--- src/rtl/mini16_s2m_collector.sv ---
// Round-robin drain of the PE s2m FIFOs into the master's s2m receive memory.
// Each popped {addr, data} item becomes one write, tagged with its source core.
module mini16_s2m_collector #(
    parameter int CORES     = 4,
    parameter int WIDTH_D   = 16,
    parameter int DEPTH_V_F = 16,
    parameter int DEPTH_S2M = 8,
    parameter int MAX_BURST = 4,
    parameter int WIDTH_CNT = 16,
    localparam int CI = (CORES > 1) ? $clog2(CORES) : 1,
    localparam int IW = WIDTH_D + DEPTH_V_F
) (
    input  logic                  clk,
    input  logic                  reset_n,
    input  logic                  enable,
    output logic [CORES-1:0]      fifo_req_r,
    input  logic [CORES-1:0]      fifo_valid,
    input  logic [CORES*IW-1:0]   fifo_r_data,
    output logic [DEPTH_S2M-1:0]  w_addr,
    output logic [WIDTH_D-1:0]    w_data,
    output logic [CI-1:0]         w_core,
    output logic                  we,
    input  logic                  w_ready,
    output logic                  busy,
    output logic [WIDTH_CNT-1:0]  item_count
);

    // state | meaning
    // IDLE  | polling stopped, all strobes low
    // REQ   | pop request to core r_cur for this one cycle
    // WAIT  | pop response cycle, capture item if fifo_valid[r_cur]
    // WRITE | write strobe held until w_ready
    localparam logic [1:0] S_IDLE  = 2'd0;
    localparam logic [1:0] S_REQ   = 2'd1;
    localparam logic [1:0] S_WAIT  = 2'd2;
    localparam logic [1:0] S_WRITE = 2'd3;

    localparam int BW = (MAX_BURST > 1) ? $clog2(MAX_BURST) : 1;

    logic [1:0]           r_state;
    logic [1:0]           w_nxt_state;
    logic [CI-1:0]        r_cur;
    logic [CI-1:0]        w_nxt_cur;
    logic [CI-1:0]        w_cur_adv;
    logic [BW-1:0]        r_burst;
    logic [BW-1:0]        w_nxt_burst;
    logic [CORES-1:0]     r_req;
    logic [CORES-1:0]     w_req_onehot;
    logic                 r_we;
    logic                 r_busy;
    logic [DEPTH_S2M-1:0] r_addr;
    logic [WIDTH_D-1:0]   r_data;
    logic [CI-1:0]        r_core;
    logic [WIDTH_CNT-1:0] r_count;
    logic [IW-1:0]        w_item;
    logic                 w_hit;
    logic                 w_accept;
    logic                 w_unused_item;

    assign w_item    = fifo_r_data[r_cur*IW +: IW];
    // upper address bits are bank select and intentionally dropped
    assign w_unused_item = ^w_item;
    assign w_hit     = (r_state == S_WAIT) && fifo_valid[r_cur];
    assign w_accept  = (r_state == S_WRITE) && w_ready;
    assign w_cur_adv = (r_cur == CI'(CORES - 1)) ? '0 : r_cur + CI'(1);

    always_comb begin
        w_nxt_state = r_state;
        w_nxt_cur   = r_cur;
        w_nxt_burst = r_burst;
        case (r_state)
            S_IDLE: begin
                if (enable) w_nxt_state = S_REQ;
            end
            S_REQ: begin
                w_nxt_state = S_WAIT;
            end
            S_WAIT: begin
                if (fifo_valid[r_cur]) begin
                    w_nxt_state = S_WRITE;
                end else begin
                    w_nxt_cur   = w_cur_adv;
                    w_nxt_burst = '0;
                    w_nxt_state = enable ? S_REQ : S_IDLE;
                end
            end
            S_WRITE: begin
                if (w_ready) begin
                    if ((int'(r_burst) + 1 < MAX_BURST) && enable) begin
                        w_nxt_burst = r_burst + BW'(1);
                        w_nxt_state = S_REQ;
                    end else begin
                        w_nxt_cur   = w_cur_adv;
                        w_nxt_burst = '0;
                        w_nxt_state = enable ? S_REQ : S_IDLE;
                    end
                end
            end
            default: w_nxt_state = S_IDLE;
        endcase
    end

    always_comb begin
        w_req_onehot = '0;
        if (w_nxt_state == S_REQ) w_req_onehot[w_nxt_cur] = 1'b1;
    end

    always_ff @(posedge clk or negedge reset_n) begin
        if (!reset_n) begin
            r_state <= S_IDLE;
            r_cur   <= '0;
            r_burst <= '0;
            r_req   <= '0;
            r_we    <= 1'b0;
            r_busy  <= 1'b0;
            r_addr  <= '0;
            r_data  <= '0;
            r_core  <= '0;
            r_count <= '0;
        end else begin
            r_state <= w_nxt_state;
            r_cur   <= w_nxt_cur;
            r_burst <= w_nxt_burst;
            r_req   <= w_req_onehot;
            r_we    <= (w_nxt_state == S_WRITE);
            r_busy  <= (w_nxt_state != S_IDLE);
            if (w_hit) begin
                r_addr <= w_item[WIDTH_D +: DEPTH_S2M];
                r_data <= w_item[WIDTH_D-1:0];
                r_core <= r_cur;
            end
            if (w_accept) r_count <= r_count + WIDTH_CNT'(1);
        end
    end

    assign fifo_req_r = r_req;
    assign we         = r_we;
    assign busy       = r_busy;
    assign w_addr     = r_addr;
    assign w_data     = r_data;
    assign w_core     = r_core;
    assign item_count = r_count;

endmodule

--- config.mk ---
export PLATFORM = ihp-sg13g2
export DESIGN_NAME = mini16_s2m_collector
export DESIGN_NICKNAME = d
export VERILOG_FILES = /design/src/rtl/mini16_s2m_collector.sv
export SDC_FILE = /design/constraint.sdc
export NUM_CORES = 1
export LEC_CHECK = 0
export ABC_AREA = 1
export ABC_CLOCK_PERIOD_IN_PS = 1900
export BUFFER_PORTS_ARGS = -buffer_cell sg13g2_buf_2
export CORE_AREA = 25 25 134 137
export CTS_CLUSTER_SIZE = 8
export DETAILED_ROUTE_END_ITERATION = 8
export DIE_AREA = 0 0 159 162
export GPL_ROUTABILITY_DRIVEN = 0
export PLACE_DENSITY = 0.81
export SLEW_MARGIN = 20
export SYNTH_ARGS = -nofsm -noshare
export SYNTH_HDL_FRONTEND = slang
export SYNTH_SLANG_ARGS = --single-unit
--- constraint.sdc ---
create_clock -name clk -period 1.9 [get_ports clk]
set_input_delay 0 -clock clk [delete_from_list [all_inputs] [get_ports clk]]
set_output_delay 0 -clock clk [all_outputs]
set_load 0.01 [all_outputs]
==> results of run 1 <==
## flip-flops by register name (all words and copies together) (netlist names), 2 cells and up
register	cells
item_count	16
w_core	2
r_state	2
fifo_req_r	4
r_cur	2
w_data	16
w_addr	8
r_burst	2
## worst min-delay path: stages
cell and delay (ns):
buf_2 0.05, o21ai_1 0.05, o21ai_1 0.04, mux2_1 0.09
## stage by stage
| stage | power [mW] | cell area [um^2] |
|---|---|---|
| 3_5_place_dp | 4.07 | 6840 |
| 2_1_floorplan | 3.34 | 5330 |
| 5_1_grt | 4.74 | 7030 |
| 3_3_place_gp | 3.99 | 6840 |
| 6_report | 4.44 | 7030 |
| 4_1_cts | 4.48 | 7030 |
## logic make-up after synthesis
family	Yosys count	share of synthesized area [%]
AO/OA/AOI/OAI	114	19.5
AND/OR/NAND/NOR	76	12.1
buffers and inverters	62	7.08
flip-flops	54	49.7
multiplexers	24	8.17
XOR/XNOR	13	3.54
## power groups by stage
| stage | clock [mW] | sequential [mW] | combinational (mW) |
|---|---|---|---|
| after floorplan | 0 | 2.36 | 0.985 |
| after global placement | 0 | 2.31 | 1.68 |
| after detailed placement | 0 | 2.32 | 1.74 |
| after CTS | 0.430 | 2.31 | 1.74 |
| after global routing | 0.466 | 2.34 | 1.93 |
| final | 0.418 | 2.30 | 1.72 |
## cell usage in the layout, fill, tap and decap left out, types with 2 or more instances in the layout
| cell type | n |
|---|---|
| a21oi_1 | 33 |
| buf_1 | 37 |
| buf_2 | 151 |
| buf_4 | 10 |
| dfrbpq_1 | 54 |
| dlygate4sd3_1 | 3 |
| inv_1 | 44 |
| mux2_1 | 24 |
| nand2_1 | 13 |
| nand2_2 | 4 |
| nand2b_1 | 4 |
| nand3_1 | 8 |
| nand4_1 | 2 |
| nor2_1 | 29 |
| nor2b_1 | 8 |
| nor2b_2 | 2 |
| nor3_1 | 3 |
| o21ai_1 | 80 |
| xnor2_1 | 11 |
| xor2_1 | 2 |
## metal layers
layer | track usage (%) | vias to the layer above | share of wire, % | wire (um)
Metal5 | 0 | - | 0 | 0
Metal4 | 0 | 0 | 2.5 | 349
Metal3 | 11.0 | 68 | 42 | 5920
Metal2 | 19.5 | 1309 | 56 | 7970
Metal1 | - | 1553 | - | -
## how the worst max path moves through the flow
| stage | start | endpoint | cells past startpoint |
|---|---|---|---|
| 2_1_floorplan | r_state[0] | item_count[12] | 12 |
| 3_3_place_gp | r_state[0] | item_count[12] | 12 |
| 3_5_place_dp | r_state[0] | item_count[12] | 12 |
| 4_1_cts | r_state[0] | item_count[12] | 12 |
| 5_1_grt | r_state[0] | item_count[12] | 12 |
| 6_report | r_state[0] | item_count[12] | 12 |
## final cells by class
| class | instances | area (um^2) |
|---|---|---|
| sequential | 54 | 2650 |
| inverter | 43 | 236 |
| clock inverter | 2 | 10.9 |
| multi-input combinational | 227 | 2300 |
| clock buffer | 9 | 131 |
| fill | 646 | 4860 |
| timing repair buffer | 192 | 1700 |
==> impl_results.html, run 1 <==
<table>
<tr><th>Metric</th><th>Value</th></tr>
<tr><th colspan="2">Run status</th></tr>
<tr><td>Result of the run</td><td>finished clean</td></tr>
<tr><th colspan="2">Setup path</th></tr>
<tr><td>Required time of the critical path</td><td>2.01 ns</td></tr>
<tr><td>CP delay by family, top</td><td>simple AND/OR/NAND/NOR gates</td></tr>
<tr><td>FF-to-FF setup slack</td><td>0.33 ns</td></tr>
<tr><td>Cell-by-cell listing of the critical path</td><td>nand2_2, inv_2, nand2_2, nor3_2, nand3_1, nor2b_2, nand3_1, nor2_2, nand2_2, nor2b_2, nand2_2, xnor2_1</td></tr>
<tr><td>Arrival time at the worst endpoint</td><td>1.68 ns</td></tr>
<tr><td>Largest fanout on the critical path</td><td>4</td></tr>
<tr><td>Critical path buffer and inverter count</td><td>1</td></tr>
<tr><td>Largest stage delay, worst path</td><td>roughly 0.23 ns</td></tr>
<tr><td>Critical path type</td><td>register to register</td></tr>
<tr><td>Setup crit start kind</td><td>register</td></tr>
<tr><td>Capture point of the worst reg-to-reg path</td><td>item_count[12]</td></tr>
<tr><td>Crit path max-delay cell type</td><td>dfrbpq_1</td></tr>
<tr><td>Launch instance of the worst register-to-register path</td><td>r_state[0]</td></tr>
<tr><td>Worst Reg2Reg Path Length in Cells</td><td>12</td></tr>
<tr><td>Most repeated library cell on the critical path</td><td>nand2_2</td></tr>
<tr><td>Kind of end point of the critical path</td><td>register</td></tr>
<tr><th colspan="2">Clock network</th></tr>
<tr><td>TritonCTS clock tree</td><td>built</td></tr>
<tr><td>Maximum clock insertion buffer count</td><td>2</td></tr>
<tr><td>Number of buffers created by CTS</td><td>9</td></tr>
<tr><td>Clock Tree Root</td><td>buf_4</td></tr>
<tr><td>Post-CTS resize count</td><td>0</td></tr>
<tr><td>H-tree lvl count</td><td>3</td></tr>
<tr><td>Clock latency at the later pin of the worst-skew pair</td><td>around 0.23 ns</td></tr>
<tr><td>Number of hold buffers added after CTS</td><td>3</td></tr>
<tr><td>Post-CTS repair timing setup buffer count</td><td>0</td></tr>
<tr><td>TritonCTS Sinks</td><td>54</td></tr>
<tr><td>Register clock-pin slew on the reported worst setup and hold paths</td><td>approximately 0.05 ns</td></tr>
<tr><th colspan="2">Final layout</th></tr>
<tr><td>Fraction of layout instances using a drive strength above 1</td><td>32.3%</td></tr>
<tr><td>Diodes inserted</td><td>0</td></tr>
<tr><td>Finished Layout Cells</td><td>527</td></tr>
<tr><td>Final core utilization</td><td>roughly three fifths</td></tr>
<tr><td>Post-layout nets</td><td>between 600 and 700</td></tr>
<tr><td>Relative area change from synthesis to final layout</td><td>31.9%</td></tr>
<tr><th colspan="2">Placed design</th></tr>
<tr><td>Number of cells in the design after placement</td><td>513</td></tr>
<tr><td>Setup WS pre-CTS</td><td>around 0.35 ns</td></tr>
<tr><td>HPWL reported at the end of detailed placement</td><td>around 12,000 um</td></tr>
<tr><td>Number of buffer cells added on primary ports</td><td>between 150 and 200</td></tr>
<tr><th colspan="2">STA</th></tr>
<tr><td>Unrepaired setup endpoints after global routing</td><td>no</td></tr>
<tr><td>Final min period</td><td>~1.6 ns</td></tr>
<tr><td>Endpoints failing setup</td><td>0</td></tr>
<tr><td>Worst Slack Setup Final</td><td>roughly 0.33 ns</td></tr>
<tr><td>Worst slew margin relative to its limit</td><td>90.3%</td></tr>
<tr><td>Count of endpoints failing hold in the final timing report</td><td>0</td></tr>
<tr><td>Hold_ws</td><td>around 0.057 ns</td></tr>
<tr><td>Aggregate negative setup slack</td><td>0 ns</td></tr>
<tr><td>Post-route fraction of the period consumed by the critical path</td><td>between 80 and 90%</td></tr>
<tr><td>Final clock skew</td><td>0.00625 ns</td></tr>
<tr><td>Highest Clock Rate</td><td>between 600 and 700 MHz</td></tr>
<tr><td>Max-fanout violation count</td><td>0</td></tr>
<tr><td>Slew at the pin closest to its max-slew limit</td><td>approximately 0.24 ns</td></tr>
<tr><td>Final Max Slew Viols</td><td>0</td></tr>
<tr><th colspan="2">Power and ir drop</th></tr>
<tr><td>Max VDD drop</td><td>about 6.3 mV</td></tr>
<tr><td>Internal power component</td><td>between 3 and 4 mW</td></tr>
<tr><td>Register share of total power</td><td>about half</td></tr>
<tr><td>Part of the power in the clock network</td><td>a little under a tenth</td></tr>
<tr><td>Net switching component of the power</td><td>roughly 1.3 mW</td></tr>
<tr><td>Static leakage</td><td>approximately 350 nW</td></tr>
<tr><td>Power Dens Cells</td><td>between 600 and 700 nW/um^2</td></tr>
<tr><td>Switching part of the total</td><td>between 30% and 40%</td></tr>
<tr><td>Combinational fraction of design power</td><td>between 30% and 40%</td></tr>
<tr><th colspan="2">Yosys</th></tr>
<tr><td>Mean post-synth cell area</td><td>around 16 um^2</td></tr>
<tr><td>Cell count after synthesis</td><td>343</td></tr>
<tr><td>Share of synthesized area occupied by flip-flops and latches</td><td>between 40% and 50%</td></tr>
<tr><td>Total nets after synthesis</td><td>between 400 and 500</td></tr>
<tr><td>Most common cell in the synthesized netlist</td><td>o21ai_1</td></tr>
<tr><td>Cell accounting for the most synthesized area</td><td>dfrbpq_1</td></tr>
<tr><td>Number of distinct library cells after synthesis</td><td>23</td></tr>
<tr><td>Area fraction of the dominant cell type after synthesis</td><td>between 40% and 50%</td></tr>
<tr><td>Synthesis-stage register bit count</td><td>between 50 and 60</td></tr>
<tr><td>Most area-consuming cells after synthesis</td><td>dfrbpq_1 (50%), o21ai_1 (14%), mux2_1 (8.2%)</td></tr>
<tr><td>Cell area after synthesis</td><td>between 5000 and 6000 um^2</td></tr>
<tr><td>Main flop type after synthesis</td><td>dfrbpq_1</td></tr>
<tr><td>Synth cell count leaders</td><td>o21ai_1 (80), dfrbpq_1 (54), inv_1 (42)</td></tr>
<tr><td>Total number of yosys warnings</td><td>1</td></tr>
<tr><th colspan="2">Min path</th></tr>
<tr><td>Worst hold path stage count</td><td>4</td></tr>
<tr><td>Class of the most critical hold timing path</td><td>primary input to register</td></tr>
<tr><td>End point of the most critical hold path</td><td>w_addr[3]</td></tr>
<tr><td>Worst hold path startpoint</td><td>fifo_r_data[115]</td></tr>
<tr><th colspan="2">Routing</th></tr>
<tr><td>Final routed DRC violation total</td><td>0</td></tr>
<tr><td>Overall routed net length</td><td>approximately 14,000 um</td></tr>
<tr><td>Detailed Route Iter0 Violations</td><td>approximately 160</td></tr>
<tr><td>Final antenna-violating net count</td><td>0</td></tr>
<tr><td>Router iterations before antenna repair</td><td>4</td></tr>
<tr><td>Post-DR vias/cell</td><td>5.56</td></tr>
<tr><td>Routed via count</td><td>between 2,000 and 3,000</td></tr>
<tr><td>Drt wl/cell</td><td>between 20 and 30 um</td></tr>
<tr><th colspan="2">Floorplanning</th></tr>
<tr><td>Die extent in y</td><td>around 160 um</td></tr>
<tr><td>Floorplan die area</td><td>approximately 26,000 um^2</td></tr>
<tr><td>Core area</td><td>approximately 12,000 um^2</td></tr>
<tr><td># Taps</td><td>0</td></tr>
<tr><td>Die span in x</td><td>between 150 and 200 um</td></tr>
<tr><td>Number of top-level pins</td><td>roughly 180</td></tr>
<tr><td>Initial core utilization</td><td>about 45%</td></tr>
<tr><td>Std-Cell Rows</td><td>29</td></tr>
<tr><th colspan="2">GRT</th></tr>
<tr><td>Leftover overflow at the end of global routing</td><td>0</td></tr>
<tr><td>Initial antenna violation count</td><td>0</td></tr>
<tr><td>Largest net degree at the start of global routing</td><td>9</td></tr>
<tr><td>Overall track demand over capacity in global routing</td><td>roughly 7.4%</td></tr>
<tr><td>Global-route wire length before repair</td><td>approximately 21,000 um</td></tr>
<tr><td>Number of global-route vias before repair</td><td>between 2,000 and 3,000</td></tr>
<tr><th colspan="2">Job</th></tr>
<tr><td>Max cap viols</td><td>0</td></tr>
</table>
Note: power is estimated with default switching activity, not from simulation.
==> run 2: changes to the inputs <==
--- a/config.mk
+++ b/config.mk
@@ -6,14 +6,14 @@
 export NUM_CORES = 1
 export LEC_CHECK = 0
 export ABC_AREA = 1
-export ABC_CLOCK_PERIOD_IN_PS = 1900
+export ABC_CLOCK_PERIOD_IN_PS = 1400
 export BUFFER_PORTS_ARGS = -buffer_cell sg13g2_buf_2
-export CORE_AREA = 25 25 134 137
+export CORE_AREA = 25 25 139 142
 export CTS_CLUSTER_SIZE = 8
 export DETAILED_ROUTE_END_ITERATION = 8
-export DIE_AREA = 0 0 159 162
+export DIE_AREA = 0 0 164 167
 export GPL_ROUTABILITY_DRIVEN = 0
-export PLACE_DENSITY = 0.81
+export PLACE_DENSITY = 0.78
 export SLEW_MARGIN = 20
 export SYNTH_ARGS = -nofsm -noshare
 export SYNTH_HDL_FRONTEND = slang
==> constraint.sdc (replaced) <==
create_clock -name clk -period 1.4 [get_ports clk]
set_input_delay 0 -clock clk [delete_from_list [all_inputs] [get_ports clk]]
set_output_delay 0 -clock clk [all_outputs]
set_load 0.01 [all_outputs]
==> run 2 against run 1 <==
  * Sequential share of layout area shrank 0.38 points
  * Power grew 36%
  * Flip-flop and latch count is the same
  * Worst setup slack lost 0.24 ns
  * First-iteration DRC count grew 10%
  * Worst hold slack gained 0.00056 ns
  * Core utilization shrank 3.8 points
  * Cell area grew 1.2%
  * Register-to-register slack lost 0.24 ns
  * Global-route usage shrank 0.31 points
  * Clock skew shrank 0.0015 ns
  * Largest power group unchanged
==> impl_results.html, run 2 (same netlist as run 1, synthesis figures left out) <==
<table>
<tr><th>Metric</th><th>Value</th></tr>
<tr><th colspan="2">Run status</th></tr>
<tr><td>Result of the run</td><td>finished clean</td></tr>
<tr><th colspan="2">Floorplanning</th></tr>
<tr><td>Core area</td><td>12,800 um^2 (+8.0%)</td></tr>
<tr><td>Initial core utilization</td><td>41.5% (-3.3 points)</td></tr>
<tr><td>Floorplan die area</td><td>27,400 um^2 (+6.3%)</td></tr>
<tr><td>Std-Cell Rows</td><td>30 (+3.4%)</td></tr>
<tr><td># Taps</td><td>0 (unchanged)</td></tr>
<tr><td>Die extent in y</td><td>167 um (+3.1%)</td></tr>
<tr><td>Number of top-level pins</td><td>184 (unchanged)</td></tr>
<tr><td>Die span in x</td><td>164 um (+3.1%)</td></tr>
<tr><th colspan="2">Min path</th></tr>
<tr><td>Class of the most critical hold timing path</td><td>primary input to register</td></tr>
<tr><td>Worst hold path stage count</td><td>4 (unchanged)</td></tr>
<tr><th colspan="2">Routing</th></tr>
<tr><td>Routed via count</td><td>2,962 (+1.1%)</td></tr>
<tr><td>Drt wl/cell</td><td>27.1 um (+0.23%)</td></tr>
<tr><td>Post-DR vias/cell</td><td>5.55 (-0.23%)</td></tr>
<tr><td>Router iterations before antenna repair</td><td>4 (unchanged)</td></tr>
<tr><td>Final antenna-violating net count</td><td>0 (unchanged)</td></tr>
<tr><td>Overall routed net length</td><td>14,500 um (+1.6%)</td></tr>
<tr><td>Detailed Route Iter0 Violations</td><td>172 (+10%)</td></tr>
<tr><td>Final routed DRC violation total</td><td>0 (unchanged)</td></tr>
<tr><th colspan="2">Setup path</th></tr>
<tr><td>Required time of the critical path</td><td>1.52 ns (-0.49 ns)</td></tr>
<tr><td>Setup crit start kind</td><td>register</td></tr>
<tr><td>FF-to-FF setup slack</td><td>0.09 ns (-0.24 ns)</td></tr>
<tr><td>Kind of end point of the critical path</td><td>register</td></tr>
<tr><td>Worst Reg2Reg Path Length in Cells</td><td>12 (unchanged)</td></tr>
<tr><td>Largest fanout on the critical path</td><td>4 (unchanged)</td></tr>
<tr><td>Critical path type</td><td>register to register</td></tr>
<tr><td>Arrival time at the worst endpoint</td><td>1.43 ns (-0.25 ns)</td></tr>
<tr><th colspan="2">GRT</th></tr>
<tr><td>Number of global-route vias before repair</td><td>2,927 (-2.0%)</td></tr>
<tr><td>Overall track demand over capacity in global routing</td><td>7.06% (-0.31 points)</td></tr>
<tr><td>Leftover overflow at the end of global routing</td><td>0 (unchanged)</td></tr>
<tr><td>Largest net degree at the start of global routing</td><td>9 (unchanged)</td></tr>
<tr><td>Global-route wire length before repair</td><td>21,200 um (-0.37%)</td></tr>
<tr><td>Initial antenna violation count</td><td>0 (unchanged)</td></tr>
<tr><th colspan="2">Placed design</th></tr>
<tr><td>Number of cells in the design after placement</td><td>518 (+0.97%)</td></tr>
<tr><td>HPWL reported at the end of detailed placement</td><td>12,400 um (+1.9%)</td></tr>
<tr><td>Setup WS pre-CTS</td><td>0.0758 ns (-0.276 ns)</td></tr>
<tr><td>Number of buffer cells added on primary ports</td><td>151 (unchanged)</td></tr>
<tr><td>Post-place instance area</td><td>6880 um^2 (+0.64%)</td></tr>
<tr><th colspan="2">Power and ir drop</th></tr>
<tr><td>Switching part of the total</td><td>30.0% (-0.32 points)</td></tr>
<tr><td>Internal power component</td><td>4.24 mW (+37%)</td></tr>
<tr><td>Part of the power in the clock network</td><td>9.2% (-0.2 points)</td></tr>
<tr><td>Net switching component of the power</td><td>1.82 mW (+35%)</td></tr>
<tr><td>Static leakage</td><td>396 nW (+14%)</td></tr>
<tr><td>Combinational fraction of design power</td><td>39.6% (+0.9 points)</td></tr>
<tr><td>Max VDD drop</td><td>18.0 mV (+180%)</td></tr>
<tr><td>Register share of total power</td><td>51.3% (-0.5 points)</td></tr>
<tr><td>Power Dens Cells</td><td>853 nW/um^2 (+35%)</td></tr>
<tr><td>Power Total</td><td>6.06 mW (+36%)</td></tr>
<tr><th colspan="2">STA</th></tr>
<tr><td>Hold_ws</td><td>0.0572 ns (+0.000557 ns)</td></tr>
<tr><td>Unrepaired setup endpoints after global routing</td><td>yes</td></tr>
<tr><td>Aggregate negative setup slack</td><td>0 ns (unchanged)</td></tr>
<tr><td>Final min period</td><td>1.31 ns (-0.265 ns)</td></tr>
<tr><td>Worst slew margin relative to its limit</td><td>91.5% (+1.2 points)</td></tr>
<tr><td>Post-route fraction of the period consumed by the critical path</td><td>93.5% (+11 points)</td></tr>
<tr><td>Worst Slack Setup Final</td><td>0.0917 ns (-0.235 ns)</td></tr>
<tr><td>Final clock skew</td><td>0.00478 ns (-0.00147 ns)</td></tr>
<tr><td>Endpoints failing setup</td><td>0 (unchanged)</td></tr>
<tr><td>Highest Clock Rate</td><td>764 MHz (+20%)</td></tr>
<tr><td>Count of endpoints failing hold in the final timing report</td><td>0 (unchanged)</td></tr>
<tr><td>Slew at the pin closest to its max-slew limit</td><td>0.214 ns (-0.0300 ns)</td></tr>
<tr><td>Final Max Slew Viols</td><td>0 (unchanged)</td></tr>
<tr><td>Max-fanout violation count</td><td>0 (unchanged)</td></tr>
<tr><th colspan="2">Final layout</th></tr>
<tr><td>Diodes inserted</td><td>0 (unchanged)</td></tr>
<tr><td>Finished Layout Cells</td><td>534 (+1.3%)</td></tr>
<tr><td>Finished Cell Area</td><td>7110 um^2 (+1.2%)</td></tr>
<tr><td>Relative area change from synthesis to final layout</td><td>33.5%</td></tr>
<tr><td>Fraction of layout instances using a drive strength above 1</td><td>34.5% (+2.2 points)</td></tr>
<tr><td>Leading cell types in the layout, fill and taps excluded</td><td>buf_2 (161), o21ai_1 (80), dfrbpq_1 (52)</td></tr>
<tr><td>Post-layout nets</td><td>670 (+1.1%)</td></tr>
<tr><td>Commonest non-fill, non-tap cell in the layout</td><td>buf_2</td></tr>
<tr><td>Final core utilization</td><td>55.4% (-3.8 points)</td></tr>
<tr><th colspan="2">Job</th></tr>
<tr><td>Max cap viols</td><td>0 (unchanged)</td></tr>
<tr><th colspan="2">Clock network</th></tr>
<tr><td>Maximum clock insertion buffer count</td><td>2 (unchanged)</td></tr>
<tr><td>Number of buffers created by CTS</td><td>9 (unchanged)</td></tr>
<tr><td>TritonCTS clock tree</td><td>built</td></tr>
<tr><td>Clock Tree Root</td><td>buf_4</td></tr>
<tr><td>H-tree lvl count</td><td>3 (unchanged)</td></tr>
<tr><td>TritonCTS Sinks</td><td>54 (unchanged)</td></tr>
<tr><td>Register clock-pin slew on the reported worst setup and hold paths</td><td>0.05 ns (about the same)</td></tr>
<tr><td>Clock latency at the later pin of the worst-skew pair</td><td>0.23 ns (about the same)</td></tr>
</table>
## run 2: cell count changes in the layout (fill, tap and decap cells not counted)
cell      change
nor3_2        +1
buf_1         -2
nand2b_2      +1
nand2b_1      -1
dfrbpq_2      +2
nor3_1        -1
nor2b_1       -1
dfrbpq_1      -2
buf_4         -1
nor2b_2       +1
buf_2        +10
## run 2: final cells by class
cell class	instances	area, um^2
fill	747	5740
clock buffer	9	131
timing repair buffer	199	1760
inverter	43	236
multi-input combinational	227	2320
clock inverter	2	10.9
sequential	54	2650
## run 2: repair_timing
item	in CTS	in global routing
endpoints found under the setup margin	0	9
hold buffers	3	0
resized for setup	0	7
setup buffers	0	2
hold endpoints to repair	8	0
## run 2: worst paths after layout
path | start | endpoint
min in group asynchronous | reset_n | item_count[10]
setup / recovery | r_state[0] | item_count[12]
setup reg to reg | r_state[0] | item_count[12]
hold reg to reg | item_count[15] | item_count[15]
max in group asynchronous | reset_n | w_data[8]
hold / removal | fifo_r_data[104] | w_data[8]
## run 2: layer usage
metal / routed length, um / global-route usage, % / vias up
Metal5: 0 / 0 / -
Metal4: 685 / 0.114 / 0
Metal3: 5910 / 9.99 / 78
Metal2: 7870 / 19.1 / 1316
Metal1: - / - / 1568
## run 2: power by group through the flow
stage	registers, mW	clock network [mW]	logic, mW
global placement	3.13	0	2.33
floorplan	3.20	0	1.34
global route	3.17	0.630	2.68
CTS	3.11	0.572	2.40
finish	3.11	0.555	2.40
detailed placement	3.14	0	2.39
## run 2: critical path: stages, from the launching register on
cell and delay (ns):
dfrbpq_2 0.21, nand2_2 0.08, inv_2 0.05, nand2_2 0.06, nor3_2 0.08, nand3_1 0.12
nor2b_2 0.10, nand3_1 0.13, nor2_2 0.10, nand2_2 0.07, nor2b_2 0.08, nand2_2 0.06
xnor2_1 0.09
==> run 3: changes to the inputs <==
==> constraint.sdc (replaced) <==
create_clock -name clk -period 1.4 [get_ports clk]
set_input_delay 0.28 -clock clk [delete_from_list [all_inputs] [get_ports clk]]
set_output_delay 0.28 -clock clk [all_outputs]
set_load 0.01 [all_outputs]
==> run 3 against run 2 <==
  * Worst hold slack better by 0.21 ns
  * Core utilization barely moved
  * Clock-buffer cell count unchanged
  * Global-route usage about the same
  * Fmax shrank 1.2%
  * Combinational power about the same
  * Clock skew grew 0.0011 ns
  * Power rose by 0.40%
  * Die area unchanged
  * Cell count rose by 0.37%
  * Critical path type unchanged
==> impl_results.html, run 3 (same netlist as run 1, synthesis figures left out) <==
<table>
<tr><th>Metric</th><th>Value</th></tr>
<tr><th colspan="2">Routing</th></tr>
<tr><td>Detailed Route Iter0 Violations</td><td>161 (-6.4%)</td></tr>
<tr><td>Post-DR vias/cell</td><td>5.45 (-1.8%)</td></tr>
<tr><td>Final antenna-violating net count</td><td>0 (unchanged)</td></tr>
<tr><td>Drt wl/cell</td><td>27.0 um (-0.13%)</td></tr>
<tr><td>Router iterations before antenna repair</td><td>4 (unchanged)</td></tr>
<tr><td>Final routed DRC violation total</td><td>0 (unchanged)</td></tr>
<tr><td>Overall routed net length</td><td>14,500 um (+0.25%)</td></tr>
<tr><td>Routed via count</td><td>2,920 (-1.4%)</td></tr>
<tr><th colspan="2">Placed design</th></tr>
<tr><td>Number of buffer cells added on primary ports</td><td>151 (unchanged)</td></tr>
<tr><td>HPWL reported at the end of detailed placement</td><td>12,300 um (-1.0%)</td></tr>
<tr><td>Number of cells in the design after placement</td><td>519 (+0.19%)</td></tr>
<tr><th colspan="2">STA</th></tr>
<tr><td>Final clock skew</td><td>0.00591 ns (+0.00113 ns)</td></tr>
<tr><td>Post-route fraction of the period consumed by the critical path</td><td>94.6% (+1.1 points)</td></tr>
<tr><td>Endpoints failing setup</td><td>0 (unchanged)</td></tr>
<tr><td>Count of endpoints failing hold in the final timing report</td><td>0 (unchanged)</td></tr>
<tr><td>Highest Clock Rate</td><td>755 MHz (-1.2%)</td></tr>
<tr><td>Final min period</td><td>1.32 ns (+0.0159 ns)</td></tr>
<tr><td>Worst slew margin relative to its limit</td><td>90.8% (-0.63 points)</td></tr>
<tr><td>Unrepaired setup endpoints after global routing</td><td>yes</td></tr>
<tr><td>Final Max Slew Viols</td><td>0 (unchanged)</td></tr>
<tr><td>Max-fanout violation count</td><td>0 (unchanged)</td></tr>
<tr><td>Aggregate negative setup slack</td><td>0 ns (unchanged)</td></tr>
<tr><td>Slew at the pin closest to its max-slew limit</td><td>0.230 ns (+0.0158 ns)</td></tr>
<tr><th colspan="2">Power and ir drop</th></tr>
<tr><td>Power Dens Cells</td><td>856 nW/um^2 (+0.33%)</td></tr>
<tr><td>Static leakage</td><td>395 nW (-0.37%)</td></tr>
<tr><td>Max VDD drop</td><td>16.5 mV (-8.5%)</td></tr>
<tr><td>Power Total</td><td>6.09 mW (+0.40%)</td></tr>
<tr><th colspan="2">Setup path</th></tr>
<tr><td>Setup crit start kind</td><td>register</td></tr>
<tr><td>Largest fanout on the critical path</td><td>3 (-1)</td></tr>
<tr><td>Kind of end point of the critical path</td><td>register</td></tr>
<tr><td>CP endpoint</td><td>item_count[12]</td></tr>
<tr><td>Capture point of the worst reg-to-reg path</td><td>item_count[12]</td></tr>
<tr><td>Launch instance of the worst register-to-register path</td><td>r_state[1]</td></tr>
<tr><td>Arrival time at the worst endpoint</td><td>1.44 ns (about the same)</td></tr>
<tr><td>Worst Reg2Reg Path Length in Cells</td><td>12 (unchanged)</td></tr>
<tr><td>FF-to-FF setup slack</td><td>0.08 ns (-0.02 ns)</td></tr>
<tr><td>Crit path from</td><td>r_state[1]</td></tr>
<tr><td>Critical path type</td><td>register to register</td></tr>
<tr><td>Required time of the critical path</td><td>1.51 ns (about the same)</td></tr>
<tr><th colspan="2">Final layout</th></tr>
<tr><td>Leading cell types in the layout, fill and taps excluded</td><td>buf_2 (155), o21ai_1 (80), dfrbpq_1 (51)</td></tr>
<tr><td>Fraction of layout instances using a drive strength above 1</td><td>33.8% (-0.69 points)</td></tr>
<tr><td>Diodes inserted</td><td>0 (unchanged)</td></tr>
<tr><td>Post-layout nets</td><td>672 (+0.30%)</td></tr>
<tr><td>Finished Layout Cells</td><td>536 (+0.37%)</td></tr>
<tr><td>Relative area change from synthesis to final layout</td><td>33.6% (about the same)</td></tr>
<tr><td>Commonest non-fill, non-tap cell in the layout</td><td>buf_2</td></tr>
<tr><td>Final core utilization</td><td>55.4% (about the same)</td></tr>
<tr><th colspan="2">Floorplanning</th></tr>
<tr><td># Taps</td><td>0 (unchanged)</td></tr>
<tr><td>Floorplan die area</td><td>27,400 um^2 (unchanged)</td></tr>
<tr><td>Die span in x</td><td>164 um (unchanged)</td></tr>
<tr><td>Number of top-level pins</td><td>184 (unchanged)</td></tr>
<tr><td>Initial core utilization</td><td>41.5% (unchanged)</td></tr>
<tr><td>Core area</td><td>12,800 um^2 (unchanged)</td></tr>
<tr><td>Die extent in y</td><td>167 um (unchanged)</td></tr>
<tr><td>Std-Cell Rows</td><td>30 (unchanged)</td></tr>
<tr><th colspan="2">Min path</th></tr>
<tr><td>Class of the most critical hold timing path</td><td>primary input to register</td></tr>
<tr><th colspan="2">Clock network</th></tr>
<tr><td>H-tree lvl count</td><td>3 (unchanged)</td></tr>
<tr><td>TritonCTS clock tree</td><td>built</td></tr>
<tr><td>Number of buffers created by CTS</td><td>9 (unchanged)</td></tr>
<tr><td>Clock Tree Root</td><td>buf_4</td></tr>
<tr><td>Clock latency at the later pin of the worst-skew pair</td><td>0.23 ns (about the same)</td></tr>
<tr><td>Number of hold buffers added after CTS</td><td>0 (-3)</td></tr>
<tr><td>Register clock-pin slew on the reported worst setup and hold paths</td><td>0.05 ns (about the same)</td></tr>
<tr><td>Maximum clock insertion buffer count</td><td>2 (unchanged)</td></tr>
<tr><td>TritonCTS Sinks</td><td>54 (unchanged)</td></tr>
<tr><th colspan="2">Job</th></tr>
<tr><td>Max cap viols</td><td>0 (unchanged)</td></tr>
<tr><th colspan="2">GRT</th></tr>
<tr><td>Largest net degree at the start of global routing</td><td>9 (unchanged)</td></tr>
<tr><td>Number of global-route vias before repair</td><td>3,019 (+3.1%)</td></tr>
<tr><td>Initial antenna violation count</td><td>0 (unchanged)</td></tr>
<tr><td>Leftover overflow at the end of global routing</td><td>0 (unchanged)</td></tr>
<tr><td>Global-route wire length before repair</td><td>21,300 um (+0.34%)</td></tr>
<tr><td>Overall track demand over capacity in global routing</td><td>7.01% (-0.047 points)</td></tr>
<tr><th colspan="2">Run status</th></tr>
<tr><td>Result of the run</td><td>finished clean</td></tr>
</table>
==> run 3: critical path, cell delays in order, from the launching register on <==
cell      delay (ns)
dfrbpq_2        0.21
nand2_2         0.08
inv_2           0.05
nand2_2         0.06
nor3_2          0.09
nand3_1         0.14
nor2b_2         0.08
nand3_1         0.11
nor2_2          0.10
nand2_2         0.07
nor2b_2         0.08
nand2_2         0.06
xnor2_1         0.09
==> run 3: metrics by stage <==
| step | cell area [um^2] | setup WS, ns | hold WS [ns] |
|---|---|---|---|
| 6_report | 7120 | 0.0757 | 0.269 |
| 5_1_grt | 7120 | -0.0596 | 0.259 |
| 4_1_cts | 7040 | 0.0334 | 0.249 |
| 3_5_place_dp | 6900 | 0.0377 | 0.273 |
| 3_3_place_gp | 6900 | 0.0500 | 0.273 |
| 2_1_floorplan | 5330 | 0.0471 | 0.262 |
==> run 3: repair_timing <==
item / CTS / global route
resized for setup: 0 / 7
endpoints found under the setup margin: 0 / 17
setup buffers: 0 / 6
==> run 3: metal layers <==
| metal | GRT usage, % | wire, um |
|---|---|---|
| Metal2 | 18.2 | 8140 |
| Metal5 | 0 | 0 |
| Metal3 | 10.6 | 6000 |
| Metal4 | 0.0487 | 354 |
==> run 3: worst min path at each step <==
stage	to	slack, ns	depth (start not counted)	start
floorplan	r_burst[1]	0.26	2	r_burst[1]
global placement	item_count[15]	0.27	1	item_count[15]
detailed placement	r_burst[1]	0.27	2	r_burst[1]
CTS	we	0.25	2	w_ready
global route	busy	0.26	2	enable
finish	we	0.27	2	w_ready
==> run 3: where the power goes <==
part | internal [mW] | switching [mW]
sequential | 2.91 | 0.213
clock | 0.241 | 0.312
combinational | 1.10 | 1.31
==> run 3: cell type report <==
cell class	count	area, um^2
Clock inverter	2	10.9
Timing Repair Buffer	201	1760
Fill cell	753	5730
Clock buffer	9	131
Multi-Input combinational cell	227	2330
Sequential cell	54	2650
Inverter	43	236
